This run uses the ASAP7 PDK with modified .lib files. The gates' delay, capacitance and power values were changed, so the results differ from those of the original ASAP7. The other PDK files (.lef, .gds, wire RC) are unchanged.

<file path="src/rtl/mod_segment_ctrl.sv">
// Modulation segment controller: double-buffered settings, transition sequencing
// and sample index generation. Optional GPIO trigger: MOD_SEG_CTRL_GPIO_TRIG_EN.
module mod_segment_ctrl #(
    parameter int IDX_W            = 15,
    parameter int SYNC_IDX_TIMEOUT = 0
) (
    input  logic             CLK,
    input  logic             RST,
    input  logic             UPDATE,
    input  logic             REQ_RD_SEGMENT,
    input  logic [7:0]       TRANSITION_MODE,
    input  logic [63:0]      TRANSITION,
    input  logic [IDX_W-1:0] CYCLE0,
    input  logic [IDX_W-1:0] CYCLE1,
    input  logic [15:0]      FREQ_DIV0,
    input  logic [15:0]      FREQ_DIV1,
    input  logic [15:0]      REP0,
    input  logic [15:0]      REP1,
    input  logic [63:0]      SYS_TIME,
`ifdef MOD_SEG_CTRL_GPIO_TRIG_EN
    input  logic             GPIO_IN,
`endif
    output logic             SEGMENT,
    output logic [IDX_W-1:0] IDX,
    output logic             STOP,
    output logic             PENDING,
    output logic             ERR
);

    localparam logic [15:0] REP_INF  = 16'hFFFF;
    localparam logic [15:0] LOOP_SAT = 16'hFFFE;

    typedef enum logic {RUN, ARMED} state_t;
    typedef enum logic [1:0] {
        M_IMM  = 2'd0,
        M_SYNC = 2'd1,
        M_TIME = 2'd2,
        M_GPIO = 2'd3
    } mode_t;

    generate
        if (SYNC_IDX_TIMEOUT != 0) begin : g_bad_timeout
            $error("SYNC_IDX_TIMEOUT must be 0");
        end
    endgenerate

    state_t           state;
    mode_t            mode_q;
    logic             tgt_q;
    logic [63:0]      trans_q;
    logic [IDX_W-1:0] cyc_sh [2];
    logic [15:0]      div_sh [2];
    logic [15:0]      rep_sh [2];

    logic [IDX_W-1:0] cur_cyc;
    logic [15:0]      cur_div;
    logic [15:0]      cur_rep;
    logic [15:0]      div_cnt;
    logic [15:0]      loop_cnt;

    logic        mode_ok;
    logic        upd_ok;
    logic [15:0] div_max;
    logic        step;
    logic        at_end;
    logic        wrap;
    logic        rep_inf;
    logic        finish;
    logic        cond;
    logic        swap;
    logic        gpio_hit;

`ifdef MOD_SEG_CTRL_GPIO_TRIG_EN
    assign mode_ok = (TRANSITION_MODE <= 8'd3);
`else
    assign mode_ok = (TRANSITION_MODE < 8'd3);
`endif

    assign upd_ok  = UPDATE && mode_ok;
    assign div_max = (cur_div == 16'd0) ? 16'd0 : cur_div - 16'd1;
    assign step    = !STOP && (div_cnt == div_max);
    assign at_end  = (IDX == cur_cyc);
    assign wrap    = step && at_end;
    assign rep_inf = (cur_rep == REP_INF);
    assign finish  = wrap && !rep_inf && (loop_cnt == cur_rep);

    // A finished segment satisfies a SYNC_IDX wait immediately
    always_comb begin
        cond = 1'b0;
        unique case (mode_q)
            M_IMM:  cond = 1'b1;
            M_SYNC: cond = wrap || STOP;
            M_TIME: cond = (SYS_TIME >= trans_q);
            M_GPIO: cond = gpio_hit;
        endcase
    end

    assign swap = (state == ARMED) && !upd_ok && cond;

    always_ff @(posedge CLK or posedge RST) begin
        if (RST) begin
            state     <= RUN;
            mode_q    <= M_IMM;
            tgt_q     <= 1'b0;
            trans_q   <= '0;
            cyc_sh[0] <= '0;
            cyc_sh[1] <= '0;
            div_sh[0] <= '0;
            div_sh[1] <= '0;
            rep_sh[0] <= REP_INF;
            rep_sh[1] <= REP_INF;
            cur_cyc   <= '0;
            cur_div   <= '0;
            cur_rep   <= REP_INF;
            div_cnt   <= '0;
            loop_cnt  <= '0;
            SEGMENT   <= 1'b0;
            IDX       <= '0;
            STOP      <= 1'b0;
            PENDING   <= 1'b0;
            ERR       <= 1'b0;
        end else begin
            ERR <= UPDATE && !mode_ok;
            if (upd_ok) begin
                cyc_sh[0] <= CYCLE0;
                cyc_sh[1] <= CYCLE1;
                div_sh[0] <= FREQ_DIV0;
                div_sh[1] <= FREQ_DIV1;
                rep_sh[0] <= REP0;
                rep_sh[1] <= REP1;
                mode_q    <= mode_t'(TRANSITION_MODE[1:0]);
                tgt_q     <= REQ_RD_SEGMENT;
                trans_q   <= TRANSITION;
                state     <= ARMED;
                PENDING   <= 1'b1;
            end
            if (swap) begin
                state    <= RUN;
                PENDING  <= 1'b0;
                SEGMENT  <= tgt_q;
                cur_cyc  <= cyc_sh[tgt_q];
                cur_div  <= div_sh[tgt_q];
                cur_rep  <= rep_sh[tgt_q];
                IDX      <= '0;
                div_cnt  <= '0;
                loop_cnt <= '0;
                STOP     <= 1'b0;
            end else if (!STOP) begin
                if (step) begin
                    div_cnt <= '0;
                    if (finish) begin
                        STOP <= 1'b1;
                    end else if (at_end) begin
                        IDX <= '0;
                        if (!rep_inf || loop_cnt != LOOP_SAT)
                            loop_cnt <= loop_cnt + 16'd1;
                    end else begin
                        IDX <= IDX + 1'b1;
                    end
                end else begin
                    div_cnt <= div_cnt + 16'd1;
                end
            end
        end
    end

`ifdef MOD_SEG_CTRL_GPIO_TRIG_EN
    logic gpio_q;

    // Only rising edges observed while armed count as a trigger
    always_ff @(posedge CLK or posedge RST) begin
        if (RST) begin
            gpio_q   <= 1'b0;
            gpio_hit <= 1'b0;
        end else begin
            gpio_q <= GPIO_IN;
            if (upd_ok || swap)
                gpio_hit <= 1'b0;
            else if (state == ARMED && mode_q == M_GPIO && GPIO_IN && !gpio_q)
                gpio_hit <= 1'b1;
        end
    end
`else
    assign gpio_hit = 1'b0;
`endif

endmodule

</file>
<file path="config.mk">
export PLATFORM = asap7
export DESIGN_NAME = mod_segment_ctrl
export DESIGN_NICKNAME = d
export VERILOG_FILES = /design/src/rtl/mod_segment_ctrl.sv
export SDC_FILE = /design/constraint.sdc
export NUM_CORES = 1
export LEC_CHECK = 0
export ABC_AREA = 1
export ABC_CLOCK_PERIOD_IN_PS = 1056
export BC_NLDM_LIB_FILES = /design/modified/asap7sc7p5t_AO_RVT_FF_nldm_211120.lib /design/modified/asap7sc7p5t_INVBUF_RVT_FF_nldm_220122.lib /design/modified/asap7sc7p5t_OA_RVT_FF_nldm_211120.lib /design/modified/asap7sc7p5t_SIMPLE_RVT_FF_nldm_211120.lib /design/modified/asap7sc7p5t_SEQ_RVT_FF_nldm_220123.lib
export BUFFER_PORTS_ARGS = -buffer_cell BUFx2_ASAP7_75t_R
export CORE_ASPECT_RATIO = 1.2
export CORE_MARGIN = 1
export CORE_UTILIZATION = 64
export CORNER = BC
export DETAILED_ROUTE_END_ITERATION = 8
export HOLD_SLACK_MARGIN = 2.0
export PLACE_DENSITY = 0.89
export SKIP_CTS_REPAIR_TIMING = 1
export SYNTH_ARGS = -nofsm -noshare
export SYNTH_HDL_FRONTEND = slang
export SYNTH_SLANG_ARGS = --single-unit
</file>
<file path="constraint.sdc">
# times in ps, capacitances in fF
create_clock -name CLK -period 1056 [get_ports CLK]
set_input_delay 105.6 -clock CLK [delete_from_list [all_inputs] [get_ports CLK]]
set_output_delay 105.6 -clock CLK [all_outputs]
set_load 2 [all_outputs]
</file>
<file path="asap7_excerpts/config.mk">
# From asap7/config.mk (excerpt)
# The design's config.mk overrides what is set with ?=.
export DONT_USE_CELLS          = *x1p*_ASAP7* *xp*_ASAP7*
export DONT_USE_CELLS          += SDF* ICG*
export PLACE_DENSITY ?= 0.60
export MIN_ROUTING_LAYER       ?= M2
export MIN_CLK_ROUTING_LAYER   ?= M4
export MAX_ROUTING_LAYER       ?= M7
</file>
<file path="asap7_excerpts/tech.lef">
# From asap7/lef/asap7_tech_1x_201209.lef (excerpt)
LAYER M2
  TYPE ROUTING ;
  DIRECTION HORIZONTAL ;
  WIDTH 0.018 ;
  PITCH 0.045 0.036 ;
END M2
LAYER M3
  TYPE ROUTING ;
  DIRECTION VERTICAL ;
  PITCH 0.036 ;
  WIDTH 0.018 ;
END M3
LAYER M4
  TYPE ROUTING ;
  DIRECTION HORIZONTAL ;
  PITCH 0.048 ;
  WIDTH 0.024 ;
END M4
LAYER M5
  TYPE ROUTING ;
  DIRECTION VERTICAL ;
  PITCH 0.048 ;
  WIDTH 0.024 ;
END M5
LAYER M6
  TYPE ROUTING ;
  DIRECTION HORIZONTAL ;
  PITCH 0.064 ;
  WIDTH 0.032 ;
END M6
LAYER M7
  TYPE ROUTING ;
  DIRECTION VERTICAL ;
  PITCH 0.064 ;
  WIDTH 0.032 ;
  TYPE ROUTING ;
  DIRECTION VERTICAL ;
END M7
# From asap7/lef/asap7sc7p5t_28_R_1x_220121a.lef (excerpt)
SITE asap7sc7p5t
  CLASS CORE ;
  SIZE 0.054 BY 0.270 ;
END asap7sc7p5t
</file>
<file path="asap7_excerpts/setRC.tcl">
# From asap7/setRC.tcl (excerpt)
# kohm/um and fF/um, for estimates until the routed wires are extracted.
set_layer_rc -layer M2 -resistance 4.62311E-02 -capacitance 1.84542E-01
set_layer_rc -layer M3 -resistance 3.63251E-02 -capacitance 1.53955E-01
set_layer_rc -layer M4 -resistance 2.03083E-02 -capacitance 1.89434E-01
set_layer_rc -layer M5 -resistance 1.93005E-02 -capacitance 1.71593E-01
set_layer_rc -layer M6 -resistance 1.18619E-02 -capacitance 1.76146E-01
set_layer_rc -layer M7 -resistance 1.25311E-02 -capacitance 1.47030E-01
set_wire_rc -signal -resistance 3.23151E-02 -capacitance 1.73323E-01
set_wire_rc -clock -resistance 5.13971E-02 -capacitance 1.44549E-01
</file>
<file path="asap7_excerpts/modified/cells.lib">
/* Modified .lib (not the original ASAP7 values) */
/* An excerpt, not the whole library; the values are the modified ones that the flow read. Cells:
   for some kinds of gate, the type with the most instances after synthesis of run 1. It also covers
   part of the worst setup path after layout of run 1. Some of that path's arcs have their delay
   table, with only the index points near the path's slews and loads. Where several tables fit an
   arc's edges, the slowest sets its delay; tables that set no delay on this path are left out. The
   other tables are samples, cut to their first index points. Units and nominal conditions, the same
   in each file, are given once. Other cells, attributes and tables are omitted. */
/* /design/modified/asap7sc7p5t_AO_RVT_FF_nldm_211120.lib (modified) */
library (asap7sc7p5t_AO_RVT_FF_nldm_211120) {
  delay_model : table_lookup;
  capacitive_load_unit (1,ff);
  leakage_power_unit : "1pW";
  time_unit : "1ps";
  voltage_unit : "1V";
  input_threshold_pct_fall : 50;
  input_threshold_pct_rise : 50;
  nom_voltage : 0.77;
  output_threshold_pct_fall : 50;
  output_threshold_pct_rise : 50;
  slew_lower_threshold_pct_fall : 10;
  slew_lower_threshold_pct_rise : 10;
  slew_upper_threshold_pct_fall : 90;
  slew_upper_threshold_pct_rise : 90;
  lu_table_template (delay_template_7x7_x1) {
    variable_1 : input_net_transition;
    variable_2 : total_output_net_capacitance;
  }
  cell (AO21x1_ASAP7_75t_R) {
    area : 0.08748;
    leakage_power () {
      value : 55.7703;
    }
    pin (Y) {
      direction : output;
      function : "(A1 * A2) + (B)";
      max_capacitance : 46.08;
      timing () {
        related_pin : "A1";
        timing_sense : positive_unate;
        timing_type : combinational;
        cell_rise (delay_template_7x7_x1) {
          index_1 ("5, 10, 20");
          index_2 ("0.72, 1.44, 2.88");
          values ( \
            "11.075, 13.118, 16.7775", \
            "11.8635, 13.91, 17.5646", \
            "13.1692, 15.253, 18.9465" \
          );
        }
      }
    }
    pin (A1) {
      direction : input;
      capacitance : 0.613808;
      rise_capacitance : 0.613808;
      fall_capacitance : 0.605481;
    }
    pin (A2) {
      direction : input;
      capacitance : 0.627831;
      rise_capacitance : 0.627831;
      fall_capacitance : 0.627661;
    }
    pin (B) {
      direction : input;
      capacitance : 0.628118;
      rise_capacitance : 0.62055;
      fall_capacitance : 0.628118;
    }
  }
}
/* /design/modified/asap7sc7p5t_INVBUF_RVT_FF_nldm_220122.lib (modified) */
library (asap7sc7p5t_INVBUF_RVT_FF_nldm_211120) {
  lu_table_template (delay_template_7x7_x1) {
    variable_1 : input_net_transition;
    variable_2 : total_output_net_capacitance;
  }
  cell (BUFx2_ASAP7_75t_R) {
    area : 0.0729;
    leakage_power () {
      value : 62.6246;
    }
    pin (Y) {
      direction : output;
      function : "A";
      max_capacitance : 92.16;
      timing () {
        related_pin : "A";
        timing_sense : positive_unate;
        timing_type : combinational;
        cell_rise (delay_template_7x7_x1) {
          index_1 ("5, 10");
          index_2 ("1.44, 2.88, 5.76");
          values ( \
            "8.21312, 9.69331, 12.318", \
            "9.2, 10.6764, 13.3027" \
          );
        }
      }
    }
    pin (A) {
      direction : input;
      capacitance : 0.530879;
      rise_capacitance : 0.530879;
      fall_capacitance : 0.53057;
    }
  }
  cell (INVx1_ASAP7_75t_R) {
    area : 0.04374;
    leakage_power () {
      value : 20.5482;
    }
    pin (Y) {
      direction : output;
      function : "!A";
      max_capacitance : 46.08;
      timing () {
        related_pin : "A";
        timing_sense : negative_unate;
        timing_type : combinational;
        cell_fall (delay_template_7x7_x1) {
          index_1 ("5, 10, 20");
          index_2 ("0.72, 1.44, 2.88");
          values ( \
            "3.19162, 4.33758, 6.61596", \
            "4.01909, 5.39696, 7.7314", \
            "5.06015, 6.90894, 9.76405" \
          );
        }
      }
    }
    pin (A) {
      direction : input;
      capacitance : 0.60167;
      rise_capacitance : 0.601637;
      fall_capacitance : 0.60167;
    }
  }
}
/* /design/modified/asap7sc7p5t_OA_RVT_FF_nldm_211120.lib (modified) */
library (asap7sc7p5t_OA_RVT_FF_nldm_211120) {
  lu_table_template (delay_template_7x7_x1) {
    variable_1 : input_net_transition;
    variable_2 : total_output_net_capacitance;
  }
  power_lut_template (power_template_7x7_x1) {
    variable_1 : input_transition_time;
    variable_2 : total_output_net_capacitance;
  }
  cell (OA21x2_ASAP7_75t_R) {
    area : 0.10206;
    leakage_power () {
      value : 133.784;
    }
    pin (Y) {
      direction : output;
      function : "(A1 * B) + (A2 * B)";
      max_capacitance : 92.16;
      internal_power () {
        related_pin : "B";
        when : "(!A1 * A2)";
        rise_power (power_template_7x7_x1) {
          index_1 ("5, 10");
          index_2 ("1.44, 2.88, 5.76");
          values ( \
            "0.236577, 0.247525, 0.259725", \
            "0.230148, 0.24037, 0.253219" \
          );
        }
      }
    }
    pin (A1) {
      direction : input;
      capacitance : 0.636908;
      rise_capacitance : 0.628424;
      fall_capacitance : 0.636908;
    }
    pin (A2) {
      direction : input;
      capacitance : 0.667945;
      rise_capacitance : 0.667945;
      fall_capacitance : 0.667874;
    }
    pin (B) {
      direction : input;
      capacitance : 0.655411;
      rise_capacitance : 0.655411;
      fall_capacitance : 0.64813;
    }
  }
  cell (OAI21x1_ASAP7_75t_R) {
    area : 0.11664;
    pin (Y) {
      direction : output;
      function : "(!A1 * !A2) + (!B)";
      max_capacitance : 46.08;
      timing () {
        related_pin : "B";
        timing_sense : negative_unate;
        timing_type : combinational;
        when : "(!A1 * A2)";
        cell_fall (delay_template_7x7_x1) {
          index_1 ("40, 80, 160");
          index_2 ("23.04, 46.08");
          values ( \
            "50.5977, 88.1508", \
            "61.054, 98.2434", \
            "78.5635, 119.279" \
          );
        }
      }
    }
    pin (A1) {
      direction : input;
      capacitance : 1.27639;
      rise_capacitance : 1.27639;
      fall_capacitance : 1.26167;
    }
    pin (A2) {
      direction : input;
      capacitance : 1.11129;
      rise_capacitance : 1.10994;
      fall_capacitance : 1.11129;
    }
    pin (B) {
      direction : input;
      capacitance : 1.42026;
      rise_capacitance : 1.41962;
      fall_capacitance : 1.42026;
    }
  }
}
/* /design/modified/asap7sc7p5t_SIMPLE_RVT_FF_nldm_211120.lib (modified) */
library (asap7sc7p5t_SIMPLE_RVT_FF_nldm_250407) {
  lu_table_template (delay_template_7x7) {
    variable_1 : input_net_transition;
    variable_2 : total_output_net_capacitance;
  }
  power_lut_template (power_template_7x7) {
    variable_1 : input_transition_time;
    variable_2 : total_output_net_capacitance;
  }
  cell (AND2x2_ASAP7_75t_R) {
    area : 0.08748;
    cell_leakage_power : 90.4756;
    leakage_power () {
      value : 90.4756;
    }
    pin (Y) {
      direction : output;
      function : "(A * B)";
      max_capacitance : 92.16;
      timing () {
        related_pin : "A";
        timing_sense : positive_unate;
        timing_type : combinational;
        cell_rise (delay_template_7x7) {
          index_1 ("5, 10, 20");
          index_2 ("1.44, 2.88, 5.76");
          values ( \
            "10.2619, 12.019, 15.0501", \
            "10.9468, 12.7023, 15.7294", \
            "12.1692, 13.934, 16.97" \
          );
        }
      }
    }
    pin (A) {
      direction : input;
      capacitance : 0.537251;
      rise_capacitance : 0.537251;
      fall_capacitance : 0.526524;
    }
    pin (B) {
      direction : input;
      capacitance : 0.54816;
      rise_capacitance : 0.547332;
      fall_capacitance : 0.54816;
    }
  }
  cell (MAJx2_ASAP7_75t_R) {
    area : 0.13122;
    cell_leakage_power : 121.792;
    leakage_power () {
      value : 121.792;
    }
    pin (Y) {
      direction : output;
      function : "(A * B) + (A * C) + (B * C)";
      max_capacitance : 92.16;
      timing () {
        related_pin : "A";
        timing_sense : positive_unate;
        timing_type : combinational;
        cell_rise (delay_template_7x7) {
          index_1 ("5, 10");
          index_2 ("1.44, 2.88");
          values ( \
            "9.21019, 10.6351", \
            "10.0107, 11.4334" \
          );
        }
      }
    }
    pin (A) {
      direction : input;
      capacitance : 0.541273;
      rise_capacitance : 0.541273;
      fall_capacitance : 0.541022;
    }
    pin (B) {
      direction : input;
      capacitance : 1.02557;
      rise_capacitance : 1.01651;
      fall_capacitance : 1.02557;
    }
    pin (C) {
      direction : input;
      capacitance : 0.883189;
      rise_capacitance : 0.881098;
      fall_capacitance : 0.883189;
    }
  }
  cell (NAND2x1_ASAP7_75t_R) {
    area : 0.08748;
    cell_leakage_power : 48.195;
    leakage_power () {
      value : 48.195;
    }
    pin (Y) {
      direction : output;
      function : "(!A) + (!B)";
      max_capacitance : 46.08;
      internal_power () {
        related_pin : "B";
        rise_power (power_template_7x7) {
          index_1 ("5, 10");
          index_2 ("0.72, 1.44");
          values ( \
            "0.181294, 0.198213", \
            "0.165351, 0.18003" \
          );
        }
      }
    }
    pin (A) {
      direction : input;
      capacitance : 1.14372;
      rise_capacitance : 1.14372;
      fall_capacitance : 1.10803;
    }
    pin (B) {
      direction : input;
      capacitance : 1.14538;
      rise_capacitance : 1.14368;
      fall_capacitance : 1.14538;
    }
  }
  cell (NAND2x2_ASAP7_75t_R) {
    area : 0.1458;
    pin (Y) {
      direction : output;
      function : "(!A) + (!B)";
      max_capacitance : 92.16;
      timing () {
        related_pin : "B";
        timing_sense : negative_unate;
        timing_type : combinational;
        cell_rise (delay_template_7x7) {
          index_1 ("5, 10");
          index_2 ("46.08, 92.16");
          values ( \
            "38.2331, 73.5283", \
            "39.2503, 74.541" \
          );
        }
      }
    }
    pin (A) {
      direction : input;
      capacitance : 2.22504;
      rise_capacitance : 2.22504;
      fall_capacitance : 2.15836;
    }
    pin (B) {
      direction : input;
      capacitance : 2.35507;
      rise_capacitance : 2.35103;
      fall_capacitance : 2.35507;
    }
  }
  cell (NOR2x1_ASAP7_75t_R) {
    area : 0.08748;
    cell_leakage_power : 39.9094;
    leakage_power () {
      value : 39.9094;
    }
    pin (Y) {
      direction : output;
      function : "(!A * !B)";
      max_capacitance : 46.08;
    }
    pin (A) {
      direction : input;
      capacitance : 0.99139;
      rise_capacitance : 0.958003;
      fall_capacitance : 0.99139;
    }
    pin (B) {
      direction : input;
      capacitance : 1.00481;
      rise_capacitance : 1.00481;
      fall_capacitance : 1.00303;
    }
  }
  cell (NOR2x2_ASAP7_75t_R) {
    area : 0.1458;
    pin (Y) {
      direction : output;
      function : "(!A * !B)";
      max_capacitance : 92.16;
      timing () {
        related_pin : "A";
        timing_sense : negative_unate;
        timing_type : combinational;
        cell_fall (delay_template_7x7) {
          index_1 ("10, 20");
          index_2 ("2.88, 5.76, 11.52");
          values ( \
            "9.75127, 13.0597, 19.5264", \
            "12.369, 16.0435, 22.5582" \
          );
        }
      }
    }
    pin (A) {
      direction : input;
      capacitance : 1.91856;
      rise_capacitance : 1.85529;
      fall_capacitance : 1.91856;
    }
    pin (B) {
      direction : input;
      capacitance : 2.02619;
      rise_capacitance : 2.02619;
      fall_capacitance : 2.02235;
    }
  }
  cell (OR4x1_ASAP7_75t_R) {
    area : 0.10206;
    cell_leakage_power : 46.4373;
    leakage_power () {
      value : 46.4373;
    }
    pin (Y) {
      direction : output;
      function : "(A) + (B) + (C) + (D)";
      max_capacitance : 46.08;
      timing () {
        related_pin : "A";
        timing_sense : positive_unate;
        timing_type : combinational;
        cell_rise (delay_template_7x7) {
          index_1 ("5, 10, 20");
          index_2 ("0.72, 1.44");
          values ( \
            "7.55183, 9.11107", \
            "8.63085, 10.192", \
            "10.1182, 11.7105" \
          );
        }
      }
    }
    pin (A) {
      direction : input;
      capacitance : 0.584668;
      rise_capacitance : 0.584668;
      fall_capacitance : 0.583288;
    }
    pin (B) {
      direction : input;
      capacitance : 0.546144;
      rise_capacitance : 0.535908;
      fall_capacitance : 0.546144;
    }
    pin (C) {
      direction : input;
      capacitance : 0.544977;
      rise_capacitance : 0.533703;
      fall_capacitance : 0.544977;
    }
    pin (D) {
      direction : input;
      capacitance : 0.561094;
      rise_capacitance : 0.548836;
      fall_capacitance : 0.561094;
    }
  }
  cell (TIEHIx1_ASAP7_75t_R) {
    area : 0.04374;
    cell_leakage_power : 0.683228;
    leakage_power () {
      value : 0.683228;
    }
    pin (H) {
      direction : output;
      function : "1";
    }
  }
  cell (XOR2x2_ASAP7_75t_R) {
    area : 0.16038;
    cell_leakage_power : 99.3636;
    leakage_power () {
      value : 99.3636;
    }
    pin (Y) {
      direction : output;
      function : "(A * !B) + (!A * B)";
      max_capacitance : 92.16;
      timing () {
        related_pin : "A";
        timing_sense : non_unate;
        timing_type : combinational;
        cell_rise (delay_template_7x7) {
          index_1 ("5, 10, 20");
          index_2 ("1.44, 2.88");
          values ( \
            "18.7767, 20.8782", \
            "19.9694, 22.0742", \
            "22.0438, 24.1503" \
          );
        }
      }
    }
    pin (A) {
      direction : input;
      capacitance : 0.936076;
      rise_capacitance : 0.863596;
      fall_capacitance : 0.936076;
    }
    pin (B) {
      direction : input;
      capacitance : 1.01684;
      rise_capacitance : 1.01684;
      fall_capacitance : 1.01069;
    }
  }
}
/* /design/modified/asap7sc7p5t_SEQ_RVT_FF_nldm_220123.lib (modified) */
library (asap7sc7p5t_SEQ_RVT_FF_nldm_220123) {
  lu_table_template (delay_template_7x7) {
    variable_1 : input_net_transition;
    variable_2 : total_output_net_capacitance;
  }
  power_lut_template (passive_power_template_7x1) {
    variable_1 : input_transition_time;
  }
  cell (DFFASRHQNx1_ASAP7_75t_R) {
    area : 0.37908;
    leakage_power () {
      value : 165.884;
    }
    pin (QN) {
      direction : output;
      function : "IQN";
      max_capacitance : 46.08;
      timing () {
        related_pin : "CLK";
        timing_sense : non_unate;
        timing_type : rising_edge;
        cell_fall (delay_template_7x7) {
          index_1 ("5, 10");
          index_2 ("5.76, 11.52");
          values ( \
            "40.6007, 51.7865", \
            "41.7059, 52.8913" \
          );
        }
      }
    }
    pin (CLK) {
      direction : input;
      capacitance : 0.352206;
      rise_capacitance : 0.352206;
      fall_capacitance : 0.352071;
      internal_power () {
        when : "(!D * !RESETN * !SETN * !QN)";
        rise_power (passive_power_template_7x1) {
          index_1 ("5, 10");
          values ( \
            "0.22746, 0.224169" \
          );
        }
      }
    }
    pin (D) {
      direction : input;
      capacitance : 0.4364;
      rise_capacitance : 0.4364;
      fall_capacitance : 0.434358;
    }
    pin (RESETN) {
      direction : input;
      capacitance : 0.562036;
      rise_capacitance : 0.562036;
      fall_capacitance : 0.560212;
    }
    pin (SETN) {
      direction : input;
      capacitance : 0.815122;
      rise_capacitance : 0.813477;
      fall_capacitance : 0.815122;
    }
    ff (IQN,IQNN) {
      clear : "!SETN";
      clocked_on : "CLK";
      next_state : "!D";
      preset : "!RESETN";
    }
  }
}
</file>
The following results are with the modified .lib, not the original.
Word level (Yosys, flattened, before mapping)
Index checks and enable logic that the tools add are counted.
- memory bits (read-only): 0
- word-level logic and storage cells: 90
- register bits: 259
- memory bits (writable): 0
- bits in latches: 0
- memories kept: 0
- output and inout bits: 19
- divide/modulo/power cells: 0
- $add $sub $neg: 4
- shift operators: 0
- multipliers: 0
- mux-type cells: 31
- reductions and logical operators: 22
- order comparisons: 3
- bitwise operators: 1
- equality and inequality tests: 10
- operator list (kind ; count):
    16-bit two-way mux ; 16
    15-bit two-way mux ; 8
    64-bit >= comparator ; 1
    16-bit by 1-bit adder with 16-bit output (second input constant) ; 2
    16-bit equality test ; 2
    16-bit equality test (second input constant) ; 1
    16-bit zero test ; 1
    16-bit inequality test (second input constant) ; 1
    16-bit by 1-bit subtractor with 16-bit output (second input constant) ; 1
    15-bit by 1-bit adder with 15-bit output (second input constant) ; 1
    15-bit equality test ; 1
    1-bit logical AND ; 8
    8-bit by 2-bit less-than comparator with 1-bit output (second input constant) ; 1
    2-bit nonzero test ; 4
    1-bit two-way mux ; 6
    5-bit AND reduction ; 1
    2-bit equality test (second input constant) ; 2
    1-bit zero test ; 4
    2-bit by 1-bit inequality test with 1-bit output (second input constant) ; 2
    1-bit case mux with 4 select lines ; 1
    3-bit AND reduction ; 1
    2-bit by 1-bit equality test with 1-bit output (second input constant) ; 1
    2-bit >= comparator (second input constant) ; 1
    2-bit zero test ; 1
    2 further kinds ; 3

Logic depth before layout (Yosys ltp)
Gate-level depths: netlist of run 1.
- depth after elaboration: 11
- depth in mapped cells: 25
- depth with buffers taken out: 21

Least setup slack after synthesis of run 1
OpenSTA, ideal clock, no wires.
- path type: input to register
- from: input SYS_TIME[47]
- to: register div_cnt[10]
- path buffers: 2
- stages on the path: 18
- setup slack: 784.7 ps
- arrival time: 260.6 ps
- library setup time: 10.7 ps
- cells stage by stage: XOR2x2 -> NAND2x1 -> INVx1 -> OAI21x1 -> NOR2x1 -> AND3x1 -> NAND3x1 -> NOR2x1 -> NAND2x1 -> NAND2x1 -> NAND2x1 -> NAND2x2 -> NAND2x2 -> NAND2x1 -> INVx1 -> BUFx3 -> BUFx4f -> OAI21x1
- cells in the longest elaborated chain, start to end: 4
- ends and longest elaborated chain (element ; RTL line ; RTL):
    start, declared ; 19 ; input logic [63:0] SYS_TIME,
    64-bit >= comparator * ; 93 ; M_TIME: cond = (SYS_TIME >= trans_q);
    1-bit case mux with 4 select lines * ; 90 ; unique case (mode_q)
    1-bit logical AND * ; 98 ; assign swap = (state == ARMED) && !upd_ok && cond;
    2-bit by 1-bit inequality test with 1-bit output (no line) or 16-bit two-way mux (tied branches) ; n/a ;
    end signal, assigned ; 161 ; div_cnt <= div_cnt + 16'd1;
    end, declared ; 58 ; logic [15:0] div_cnt;
Every way passes the cells marked *; elsewhere a longest branch is shown, timed or not.
A chain may end at the register's enable or synchronous reset.

Worst setup path in the final report of run 1
- from: register cur_div[0]
- to: register loop_cnt[10]
- cells in the longest elaborated chain, start to end: 10
- ends and longest elaborated chain (element ; RTL line ; RTL):
    start, declared ; 56 ; logic [15:0] cur_div;
    start signal, assigned ; 142 ; cur_div <= div_sh[tgt_q];
    16-bit by 1-bit subtractor with 16-bit output or 16-bit zero test (tied branches) ; 80 ; assign div_max = (cur_div == 16'd0) ? 16'd0 : cur_div - 16'd1;
    16-bit two-way mux * ; 80 ;
    16-bit equality test * ; 81 ; assign step = !STOP && (div_cnt == div_max);
    1-bit logical AND * ; 81 ;
    1-bit logical AND ; 83 ; assign wrap = step && at_end;
    1-bit logical OR ; 92 ; M_SYNC: cond = wrap || STOP;
    1-bit case mux with 4 select lines ; 90 ;
    1-bit logical AND ; 98 ;
    2-bit by 1-bit inequality test with 1-bit output (no line) or 2-bit nonzero test (tied branches) ; n/a ;
    5-bit AND reduction (no line) ; n/a ;
    end signal, assigned ; 156 ; loop_cnt <= loop_cnt + 16'd1;
    end, declared ; 59 ; logic [15:0] loop_cnt;
Marked as above.

Cells and area after synthesis of run 1, for the excerpt's cell types
- cells by type (cell type ; count ; area of all instances (um^2)):
    NAND2x1 ; 465 ; 40.678
    DFFASRHQNx1 ; 259 ; 98.182
    OA21x2 ; 210 ; 21.433
    INVx1 ; 210 ; 9.185
    NOR2x1 ; 97 ; 8.486
    OAI21x1 ; 71 ; 8.281
    AO21x1 ; 69 ; 6.036
    BUFx2 ; 64 ; 4.666
    XOR2x2 ; 60 ; 9.623
    AND2x2 ; 31 ; 2.712
    NAND2x2 ; 27 ; 3.937
    OR4x1 ; 23 ; 2.347
    MAJx2 ; 4 ; 0.525
    NOR2x2 ; 1 ; 0.146
    TIEHIx1 ; 1 ; 0.044
    other types (19) ; 177 ; 24.334
    total ; 1769 ; 240.614

Cell delays on the worst setup path of the routed design of run 1
Extracted parasitics: loads include the wires, and delays are computed at the effective capacitance, not at the whole load.
- path type: register to register
- launch clock arrival: 44.1 ps
- arcs (cell type ; timing arc ; edge in and out ; input wire delay (ps) ; input slew (ps) ; fanout ; output load (fF) ; arc delay (ps)):
    DFFASRHQNx1 ; CLK->QN ; rise->fall ; 0.0 ; 6.7 ; 5 ; 7.74 ; 44.3
    NAND2x2 ; A->Y ; fall->rise ; 0.8 ; 38.0 ; 3 ; 3.58 ; 11.7
    NOR2x2 ; A->Y ; rise->fall ; 0.2 ; 13.1 ; 5 ; 8.54 ; 16.6
    NAND2x2 ; A->Y ; fall->rise ; 1.1 ; 26.2 ; 3 ; 3.60 ; 10.0
    INVx2 ; A->Y ; rise->fall ; 0.1 ; 11.4 ; 1 ; 2.25 ; 4.7
    NAND2x2 ; A->Y ; fall->rise ; 0.2 ; 5.9 ; 26 ; 38.75 ; 21.9
    NAND2x1 ; B->Y ; rise->fall ; 21.0 ; 99.5 ; 3 ; 3.56 ; 14.6
    NAND2x1 ; B->Y ; fall->rise ; 0.1 ; 21.5 ; 1 ; 1.25 ; 7.2
    NAND2x1 ; B->Y ; rise->fall ; 0.1 ; 9.9 ; 1 ; 1.21 ; 4.3
    NAND2x1 ; A->Y ; fall->rise ; 0.1 ; 5.4 ; 1 ; 0.65 ; 4.4
    INVx1 ; A->Y ; rise->fall ; 0.0 ; 5.1 ; 1 ; 1.17 ; 3.9
    NAND2x1 ; A->Y ; fall->rise ; 0.1 ; 5.1 ; 1 ; 1.10 ; 5.1
    NOR2x1 ; B->Y ; rise->fall ; 0.1 ; 6.6 ; 1 ; 1.59 ; 8.0
    NAND3x1 ; A->Y ; fall->rise ; 0.1 ; 11.6 ; 2 ; 2.00 ; 7.4
    OAI21x1 ; A2->Y ; rise->fall ; 0.2 ; 12.6 ; 1 ; 2.07 ; 8.3
    NAND2x1 ; B->Y ; fall->rise ; 0.5 ; 15.0 ; 1 ; 2.38 ; 8.1
    NAND2x2 ; B->Y ; rise->fall ; 0.2 ; 12.8 ; 3 ; 4.94 ; 6.2
    NAND2x2 ; B->Y ; fall->rise ; 0.5 ; 9.4 ; 54 ; 50.15 ; 30.3
    OAI21x1 ; B->Y ; rise->fall ; 22.9 ; 120.8 ; 17 ; 28.00 ; 76.8
    NAND2x2 ; A->Y ; fall->rise ; 1.7 ; 123.1 ; 16 ; 32.95 ; 48.0
    NAND2x1 ; B->Y ; rise->fall ; 9.6 ; 82.4 ; 1 ; 1.24 ; 7.8
    NAND2x1 ; B->Y ; fall->rise ; 0.1 ; 12.0 ; 1 ; 0.61 ; 4.6
- arrival time: 458.2 ps
- data required time: 1089.7 ps
- setup slack: 631.5 ps

The following results are with the modified .lib, not the original.
==> impl_metrics.json, run 1 <==
{
  "ys_seq_elements": 259,
  "max_stage_delay_ps": 77,
  "rsz0062_at_grt": "no",
  "finalSetupViolCount": 0,
  "status": "finished, final reports clean",
  "tightest_slew_ps": 206,
  "totalWireLength_mm": 4.49,
  "syn_area_um2": 241,
  "slew_violations": 0,
  "grt_pass1_wl_mm": 7.30,
  "drt_iter0_drc": 372,
  "portBuffers": 252,
  "cts_buffer_depth": 3,
  "hpwl_mm": 3.48,
  "fp.dieH_um": 23.2,
  "via_per_inst": 6.63,
  "postSynth.asyncResetShare_pct": 100,
  "final_common_cell": "NAND2x1",
  "drv_cap": 0,
  "placementRows": 78,
  "max_freq_mhz": 2360,
  "start_util_pct": 64.7,
  "slew_headroom_pct": 35.6,
  "layout_common_cells": "NAND2x1 (464), DFFASRHQNx1 (259), TIEHIx1 (259), BUFx2 (254), OA21x2 (210)",
  "cp_slowest_cell": "OAI21x1",
  "drc_errors": 0,
  "seqPwrFrac_pct": 37.6,
  "m3_usage_pct": 24.7,
  "hold_violations": 0,
  "path_cells": "NAND2x2 > NOR2x2 > NAND2x2 > INVx2 > NAND2x2 > NAND2x1 > NAND2x1 > NAND2x1 > NAND2x1 > INVx1 > NAND2x1 > NOR2x1 > NAND3x1 > OAI21x1 > NAND2x1 > NAND2x2 > NAND2x2 > OAI21x1 > NAND2x2 > NAND2x1 > NAND2x1",
  "critPathCaptureType": "flop",
  "insertion_delay_ps": 46,
  "coreArea_um2": 372,
  "diodes": 0,
  "grt-busiest-layer": "M2",
  "htree_num_levels": 1,
  "p_sw_share_pct": 38.3,
  "die_w_um": 19.7,
  "p_int_w": 0.000489,
  "min_path_type": "flop to flop",
  "vias": 16000,
  "fin_skew_ps": 4.06,
  "leakage_nw": 129,
  "yosys_warnings": 1,
  "grt.m2_usage_pct": 25.9,
  "path_class": "flop to flop",
  "drive_gt1_share_pct": 30.4,
  "cts_tree": "built",
  "ir_worst_vdd_mv": 1.06,
  "path_clk_slew_ps": 7,
  "ys.flop_type": "DFFASRHQNx1",
  "area_delta_synth_final_pct": 14.7,
  "arrival_ps": 458,
  "clock_sinks": 259,
  "grt_max_degree": 124,
  "syn_avg_cell_area_um2": 0.136,
  "final_util_pct": 74.2,
  "critPathRequiredTime_ps": 1090,
  "final_antenna_net_count": 0,
  "synth.distinct_cells": 34,
  "gp_congestion": 0.574,
  "dieArea_um2": 458,
  "post-route-period-util_pct": 40.2,
  "period_needed_ps": 425,
  "startpoint_type": "flop",
  "cpMostUsedCell": "NAND2x1",
  "gr-usage-m4_pct": 5.56,
  "drt_pass1_iterations": 4,
  "cts_inserted_buffers": 27,
  "seq_area_frac_synth_pct": 40.8,
  "grtUsageTotal_pct": 12.0,
  "wire_per_inst_um": 1.87,
  "layout.nets": 2468,
  "tns_ps": 0,
  "ios": 253,
  "grt_pass1_vias": 15400,
  "cts-root-buf": "BUFx4",
  "p_switching_w": 0.000304,
  "syn_inst": 1769,
  "comb_power_share_pct": 35.8,
  "crit_fanout": 54,
  "power_density_mw_per_mm2": 2880,
  "grt_overflow": 0,
  "p_clk_share_pct": 26.6
}
-- cell type report --
type                       count  area [µm²]
multi-input combinational   1215         126
sequential                   259        98.2
fill                        1797        95.8
timing repair buffer         259        19.4
tie                          259        11.3
inverter                     213        9.39
clock buffer                  46        6.75
tap                          156        4.55
clock inverter                 2       0.175
-- stage by stage --
stage	cells	total power [W]	setup slack (ps)	hold WS [ps]	instance area [µm²]
6_report	2409	0.000794	631	28.0	276
5_1_grt	2409	0.000825	623	28.8	276
4_1_cts	2409	0.000796	659	27.9	276
3_5_place_dp	2361	0.000584	649	27.3	269
3_3_place_gp	2360	0.000579	649	27.5	269
2_1_floorplan	2027	0.000546	623	26.3	252
-- sequential cells by signal (all words and copies together), names as in the netlist --
| signal | flops |
|---|---|
| div_sh | 32 |
| state | 1 |
| ERR | 1 |
| cyc_sh | 30 |
| div_cnt | 16 |
| rep_sh | 32 |
| SEGMENT | 1 |
| STOP | 1 |
| cur_rep | 16 |
| cur_div | 16 |
| loop_cnt | 16 |
| IDX | 15 |
| mode_q | 2 |
| trans_q | 64 |
| tgt_q | 1 |
| cur_cyc | 15 |
-- cells in the mapped netlist, types with 23 or more instances --
master,n,area (µm²)
AND2x2,31,2.71
INVx1,210,9.19
OA21x2,210,21.4
BUFx2,64,4.67
XNOR2x2,28,4.49
OAI21x1,71,8.28
NAND2x1,465,40.7
AO21x1,69,6.04
NOR2x1,97,8.49
XOR2x2,60,9.62
OR4x1,23,2.35
DFFASRHQNx1,259,98.2
NAND3x1,57,9.14
NAND2x2,27,3.94
-- power by group through the flow --
stage | Combinational [W] | Sequential, W | Clock (W)
2_1_floorplan | 0.000256 | 0.000291 | 0
3_3_place_gp | 0.000279 | 0.000300 | 0
3_5_place_dp | 0.000283 | 0.000301 | 0
4_1_cts | 0.000284 | 0.000299 | 0.000213
5_1_grt | 0.000299 | 0.000301 | 0.000225
6_report | 0.000284 | 0.000299 | 0.000211
-- logic make-up after synthesis --
family	Yosys count	share of synthesized area [%]
AND/OR/NAND/NOR	746	30.0
other	1	0.0182
adder cells (fa/ha/maj)	4	0.218
XOR/XNOR	88	5.87
AO/OA/AOI/OAI	377	16.4
buffers and inverters	294	6.73
flip-flops	259	40.8
-- per-layer routing --
layer	wire length (µm)	vias up	part of all wire, %
M7	0	-	0
M6	0	0	0
M5	166	0	3.7
M4	605	166	13
M3	2250	907	50
M2	1470	8633	33
M1	-	6257	-
-- critical path: cells and delay by family (launching register included) --
family          cells  cell delay, ps
simple gates       17             216
compound gates      2              85
flops               1              44
buf+inv             2               9
-- path summary, 6_finish.rpt --
| path | startpoint | cells after the start | endpoint | slack, ps |
|---|---|---|---|---|
| min in group asynchronous | RST | 2 | cyc_sh[25]$_DFFE_PP0P_ | 65 |
| setup / recovery | cur_div[0]$_DFFE_PP0P_ | 21 | loop_cnt[10]$_DFFE_PP0P_ | 631 |
| hold / removal | state$_DFFE_PP0P_ | 1 | state$_DFFE_PP0P_ | 28 |
| hold reg to reg | state$_DFFE_PP0P_ | 1 | state$_DFFE_PP0P_ | 28 |
| setup reg to reg | cur_div[0]$_DFFE_PP0P_ | 21 | loop_cnt[10]$_DFFE_PP0P_ | 631 |
| max in group asynchronous | RST | 3 | rep_sh[9]$_DFFE_PP1P_ | 872 |
Note: power is estimated with default switching activity, not from simulation.
==> run 2: changes to the inputs <==
- ABC_CLOCK_PERIOD_IN_PS: 1056 -> 420
- CORE_UTILIZATION: 64 -> 59
- PLACE_DENSITY: 0.89 -> 0.83
- clock period: 1056 -> 420 ps (I/O delays scaled with it)
The following results are with the modified .lib, not the original.
==> run 2 against run 1 <==
Compared with the run above: setup slack got worse by 540 ps; clock power grew 130%; global-route usage down 0.68 points; combinational power grew to 2.5 times the previous value; sequential cell count is the same; sequential power rose to 2.5 times the previous value; final cell count fell by 0.58%; critical path type unchanged; largest cell class unchanged.
==> impl_metrics.json, run 2 (same netlist as run 1, synthesis figures left out) <==
{
  "grt_pass1_vias": 15100,
  "drt_pass1_iterations": 5,
  "comb_power_share_pct": 36.9,
  "grt_pass1_wl_mm": 7.41,
  "slew_headroom_pct": 26.8,
  "seqPwrFrac_pct": 38.5,
  "final_util_pct": 68.5,
  "final_common_cell": "NAND2x1",
  "min_path_type": "input pin to flop",
  "portBuffers": 252,
  "rsz0062_at_grt": "no",
  "max_freq_mhz": 3010,
  "hold_violations": 0,
  "largest-register": "trans_q",
  "period_needed_ps": 332,
  "leakage_nw": 128,
  "finalSetupViolCount": 0,
  "fillers": 2120,
  "cts_inserted_buffers": 14,
  "tns_ps": 0,
  "p_switching_w": 0.000759,
  "cts_tree": "built",
  "final_antenna_net_count": 0,
  "grtUsageTotal_pct": 11.3,
  "wl_m2_mm": 1.55,
  "totalWireLength_mm": 4.54,
  "gp_congestion": 0.582,
  "fin_skew_ps": 5.68,
  "fp.dieH_um": 24.1,
  "top_regs": "trans_q (64), div_sh (32), rep_sh (32)",
  "grt_overflow": 0,
  "layout.nets": 2460,
  "ir_worst_vdd_mv": 3.19,
  "ios": 253,
  "path_class": "flop to flop",
  "drt_iter0_drc": 431,
  "drv_cap": 0,
  "p_total_w": 0.00194,
  "crit_fanout": 100,
  "wl_m4_um": 617,
  "status": "finished, final reports clean",
  "p_sw_share_pct": 39.0,
  "path_clk_slew_ps": 11,
  "drive_gt1_share_pct": 29.8,
  "power_density_mw_per_mm2": 7080,
  "startpoint_type": "flop",
  "clock_sinks": 259,
  "post-route-period-util_pct": 79.1,
  "largest_reg_flops": 64,
  "coreArea_um2": 402,
  "p_int_w": 0.00119,
  "diodes": 0,
  "critPathRequiredTime_ps": 447,
  "via_per_inst": 6.58,
  "vias": 15800,
  "insertion_delay_ps": 41,
  "critPathCaptureType": "flop",
  "htree_num_levels": 1,
  "cts-root-buf": "BUFx8",
  "arrival_ps": 359,
  "tightest_slew_ps": 234,
  "cts_buffer_depth": 3,
  "slew_violations": 0,
  "m3RoutedLength_mm": 2.21,
  "die_w_um": 20.4,
  "wire_per_inst_um": 1.90,
  "drc_errors": 0,
  "r2r_slack_ps": 88,
  "placementRows": 81,
  "hpwl_mm": 3.56,
  "dieArea_um2": 493,
  "layout_common_cells": "NAND2x1 (464), DFFASRHQNx1 (259), TIEHIx1 (259), BUFx2 (254), OA21x2 (210)",
  "grt_max_degree": 132,
  "area_delta_synth_final_pct": 14.3,
  "start_util_pct": 59.9,
  "p_clk_share_pct": 24.6
}
-- run 2: changes by cell type in the layout (fill, tap and decap cells not counted), moves of 2 or more --
| cell | before | now |
|---|---|---|
| BUFx8 | 24 | 3 |
| BUFx6f | 3 | 5 |
| BUFx5 | 14 | 2 |
| BUFx4 | 3 | 0 |
| BUFx16f | 1 | 12 |
| BUFx3 | 3 | 7 |
-- run 2: layer usage --
metal	global-route usage, %	up-vias	share of wire (%)
M7	0	-	0
M5	2.79	4	3.6
M4	5.65	147	14
M1	-	6229	-
M2	24.9	8555	34
M3	22.7	819	49
M6	0	0	0
-- run 2: power groups by stage --
| stage | sequential (W) | clock (W) | combinational, W |
|---|---|---|---|
| after floorplan | 0.000731 | 0 | 0.000642 |
| after global placement | 0.000754 | 0 | 0.000707 |
| after detailed placement | 0.000755 | 0 | 0.000717 |
| after CTS | 0.000749 | 0.000482 | 0.000719 |
| after global routing | 0.000754 | 0.000508 | 0.000758 |
| final | 0.000748 | 0.000478 | 0.000719 |
-- run 2: layout make-up --
cell class              count  area (µm²)  share of cell area [%]
flip-flops and latches    259        98.2                    35.7
inverters                 213        9.39                    3.42
multi-input cells        1215         126                    45.9
repair buffers            264        19.7                    7.17
clock inverters             1      0.0875                  0.0318
tie cells                 259        11.3                    4.12
clock buffers              22        5.22                    1.90
well taps                 162        4.72                    1.72
-- run 2: critical path, cell delays in order, from the launching register on --
cell         delay [ps]
DFFASRHQNx1          44
NAND2x2              11
NOR2x2               16
NAND2x2              10
INVx2                 5
NAND2x2              30
NAND2x1              14
NAND2x1               7
NAND2x1               4
NAND2x1               4
INVx1                 4
NAND2x1               5
NOR2x1                9
NAND3x1               7
OAI21x1               7
NAND2x1               8
NAND2x2               6
NAND2x2               9
BUFx6f               16
AND2x4               25
NAND2x1               6
OAI21x1               6
-- run 2: final timing paths --
path                                        startpoint                      end  cells after the start
min in group asynchronous                          RST  trans_q[50]$_DFFE_PP0P_                      2
worst min register to register       state$_DFFE_PP0P_        state$_DFFE_PP0P_                      1
max in group asynchronous                          RST   cur_rep[8]$_DFFE_PP1P_                      2
worst min-delay path                            UPDATE            ERR$_DFF_PP0_                      3
worst max-delay path            cur_div[0]$_DFFE_PP0P_      IDX[12]$_DFFE_PP0P_                     21
worst max register to register  cur_div[0]$_DFFE_PP0P_      IDX[12]$_DFFE_PP0P_                     21
-- run 2: metrics by stage --
step | setup WS [ps] | area, µm² | hold WS (ps) | cells
5_1_grt | 84.4 | 275 | 7.38 | 2395
6_report | 87.7 | 275 | 10.3 | 2395
2_1_floorplan | 50.5 | 252 | 26.3 | 2027
3_5_place_dp | 115 | 270 | 29.8 | 2372
3_3_place_gp | 121 | 270 | 30.4 | 2372
4_1_cts | 109 | 275 | 7.73 | 2395
==> run 3: changes to the inputs <==
- ABC_AREA: 1 -> 0
- ABC_CLOCK_PERIOD_IN_PS: 420 -> 320
- CORE_UTILIZATION: 59 -> 58
- PLACE_DENSITY: 0.83 -> 0.82
- clock period: 420 -> 320 ps (I/O delays scaled with it)
The following results are with the modified .lib, not the original.
==> run 3 against run 2 <==
Compared with the run above: clock skew fell by 1.1 ps; core utilization increased by 4.3 points; clock power up 58%; count of clock-buffer cells in the layout increased by 28; sequential share of layout area is 0.36 points higher; die area fell by 6.2%; total power up 28%.
==> impl_metrics.json, run 3 <==
{
  "status": "finished, final reports clean",
  "ys.flop_type": "DFFASRHQNx1",
  "r2r-start": "trans_q[27]$_DFFE_PP0P_",
  "path_class": "flop to flop",
  "synth.area.top_cells": "DFFASRHQNx1 (45%), OA21x2 (8.5%), NAND2x1 (7.5%)",
  "synth.distinct_cells": 48,
  "grt_overflow": 0,
  "place_area_um2": 249,
  "p_switching_w": 0.000842,
  "vias": 16900,
  "holdPathStages": 3,
  "area_delta_synth_final_pct": 23.4,
  "seq_area_frac_synth_pct": 44.5,
  "drt_pass1_iterations": 4,
  "syn_inst": 1468,
  "cts-root-buf": "BUFx4",
  "start_util_pct": 58.9,
  "cts_buffer_depth": 3,
  "totalWireLength_mm": 5.04,
  "tightest_slew_ps": 187,
  "comb_power_share_pct": 29.7,
  "yosys_warnings": 1,
  "fin_skew_ps": 4.58,
  "diodes": 0,
  "p_int_w": 0.00165,
  "crit_fanout": 58,
  "critPathRequiredTime_ps": 353,
  "yosysTopAreaCell": "DFFASRHQNx1",
  "path_clk_slew_ps": 10,
  "ys_top_cells_by_count": "DFFASRHQNx1 (259), NAND2x1 (188), OA21x2 (183), AO21x1 (88), AND2x2 (87)",
  "largest-register": "trans_q",
  "drc_errors": 0,
  "cts_tree": "built",
  "p_sw_share_pct": 33.8,
  "tns_ps": 0,
  "hold_violations": 0,
  "syn_area_um2": 220,
  "r2r_end": "loop_cnt[13]$_DFFE_PP0P_",
  "largest_reg_flops": 64,
  "grt_pass1_vias": 14600,
  "gp_congestion": 0.574,
  "p_clk_share_pct": 30.3,
  "final_antenna_net_count": 0,
  "htree_num_levels": 1,
  "insertion_delay_ps": 47,
  "ir_worst_vdd_mv": 3.30,
  "ys_seq_elements": 259,
  "synth_top_area_share_pct": 44.5,
  "hpwl_mm": 3.52,
  "yosysMostFrequentCell": "DFFASRHQNx1",
  "finalSetupViolCount": 0,
  "placementRows": 78,
  "via_per_inst": 7.29,
  "drv_cap": 0,
  "multi_input_area_um2": 113,
  "top_regs": "trans_q (64), div_sh (32), rep_sh (32)",
  "seqPwrFrac_pct": 40.0,
  "power_density_mw_per_mm2": 9160,
  "post-route-period-util_pct": 90.3,
  "die_w_um": 19.8,
  "min_path_type": "input pin to flop",
  "cts_inserted_buffers": 28,
  "fillers": 1734,
  "syn_avg_cell_area_um2": 0.150,
  "max_freq_mhz": 3460,
  "final-seq-area_um2": 98.2,
  "ios": 253,
  "grtUsageTotal_pct": 12.1,
  "drive_gt1_share_pct": 44.8,
  "slew_violations": 0,
  "grt_max_degree": 113,
  "postSynth.asyncResetShare_pct": 100,
  "final_common_cell": "BUFx2",
  "dieArea_um2": 462,
  "leakage_nw": 130,
  "startpoint_type": "flop",
  "slew_headroom_pct": 41.5,
  "finalInstanceArea_um2": 272,
  "grt_pass1_wl_mm": 7.34,
  "drt_iter0_drc": 420,
  "coreArea_um2": 374,
  "whs_endpoint": "cyc_sh[29]$_DFFE_PP0P_",
  "arrival_ps": 322,
  "layout.nets": 2377,
  "critPathCaptureType": "flop",
  "wire_per_inst_um": 2.17,
  "worst-r2r-cell-count": 10,
  "r2r_slack_ps": 31,
  "rsz0062_at_grt": "no",
  "fp.dieH_um": 23.4,
  "clock_sinks": 259,
  "layout_common_cells": "BUFx2 (459), DFFASRHQNx1 (259), TIEHIx1 (259), NAND2x1 (187), OA21x2 (183)",
  "hold_start": "CYCLE0[14]",
  "period_needed_ps": 289,
  "portBuffers": 252
}
-- run 3: cell types whose count changed after synthesis, moves of 35 or more --
| cell | before | now |
|---|---|---|
| AND2x2 | 31 | 87 |
| AND3x1 | 10 | 86 |
| AOI21x1 | 6 | 55 |
| INVx1 | 210 | 60 |
| NAND2x1 | 465 | 188 |
| NAND3x1 | 57 | 6 |
| NOR2x1 | 97 | 46 |
| OA211x2 | 0 | 35 |
| OAI21x1 | 71 | 7 |
-- run 3: layout make-up --
type	instances	share of cell area, %
Clock inverter	2	0.0643
Timing Repair Buffer	473	12.9
Sequential cell	259	36.1
Tap cell	156	1.67
Tie cell	259	4.16
Multi-Input combinational cell	1061	41.4
Inverter	61	0.996
Clock buffer	50	2.81
-- run 3: worst max path at each step --
stage	start	end	slack [ps]
floorplan	trans_q[27]$_DFFE_PP0P_	loop_cnt[2]$_DFFE_PP0P_	89
global placement	SYS_TIME[26]	loop_cnt[8]$_DFFE_PP0P_	53
detailed placement	SYS_TIME[26]	loop_cnt[2]$_DFFE_PP0P_	51
CTS	trans_q[27]$_DFFE_PP0P_	loop_cnt[8]$_DFFE_PP0P_	51
global route	cur_div[0]$_DFFE_PP0P_	loop_cnt[6]$_DFFE_PP0P_	23
finish	trans_q[27]$_DFFE_PP0P_	loop_cnt[13]$_DFFE_PP0P_	31
-- run 3: worst max-delay path: stages (launching register included) --
cell and delay [ps]:
DFFASRHQNx1 36, XOR2x2 18, OA211x2 21, AO221x1 18
AO221x1 19, AO221x1 24, AO221x1 30, AO221x1 31
BUFx6f 12, AOI22x1 21, AO22x2 18
-- run 3: per-layer routing --
metal	up-vias	track usage (%)	routed length, µm
M1	6241	-	-
M2	9204	27.3	1620
M3	1302	23.7	2520
M4	165	5.91	731
M5	0	3.09	168
M6	0	0	0
M7	-	0	0
-- run 3: power by group through the flow --
stage / registers [W] / clock network, W / logic (W)
after CTS: 0.000995 / 0.000758 / 0.000692
final: 0.000998 / 0.000755 / 0.000742
after global routing: 0.00101 / 0.000799 / 0.000776
after detailed placement: 0.00100 / 0 / 0.000692
after global placement: 0.00100 / 0 / 0.000682
after floorplan: 0.000977 / 0 / 0.000599
-- run 3: logic make-up after synthesis --
kind of cell	after synthesis	synth area share, %
XOR/XNOR	85	6.20
AO/OA/AOI/OAI	448	22.4
adder cells (fa/ha/maj)	3	0.179
flip-flops	259	44.5
other	1	0.0198
buffers and inverters	147	4.42
AND/OR/NAND/NOR	525	22.2
-- run 3: through the flow --
stage | hold slack, ps | util (%) | worst slack, ps | total power, W | instances
CTS | -5.51 | 68.8 | 51.0 | 0.00245 | 2117
floorplan | 28.4 | - | 89.3 | 0.00158 | 1726
detailed placement | 30.2 | 66.7 | 50.7 | 0.00169 | 2065
finish | 3.02 | 72.7 | 31.1 | 0.00249 | 2321
global route | 0.658 | 72.7 | 23.0 | 0.00258 | 2321
global placement | 30.0 | 66.7 | 52.8 | 0.00168 | 2065
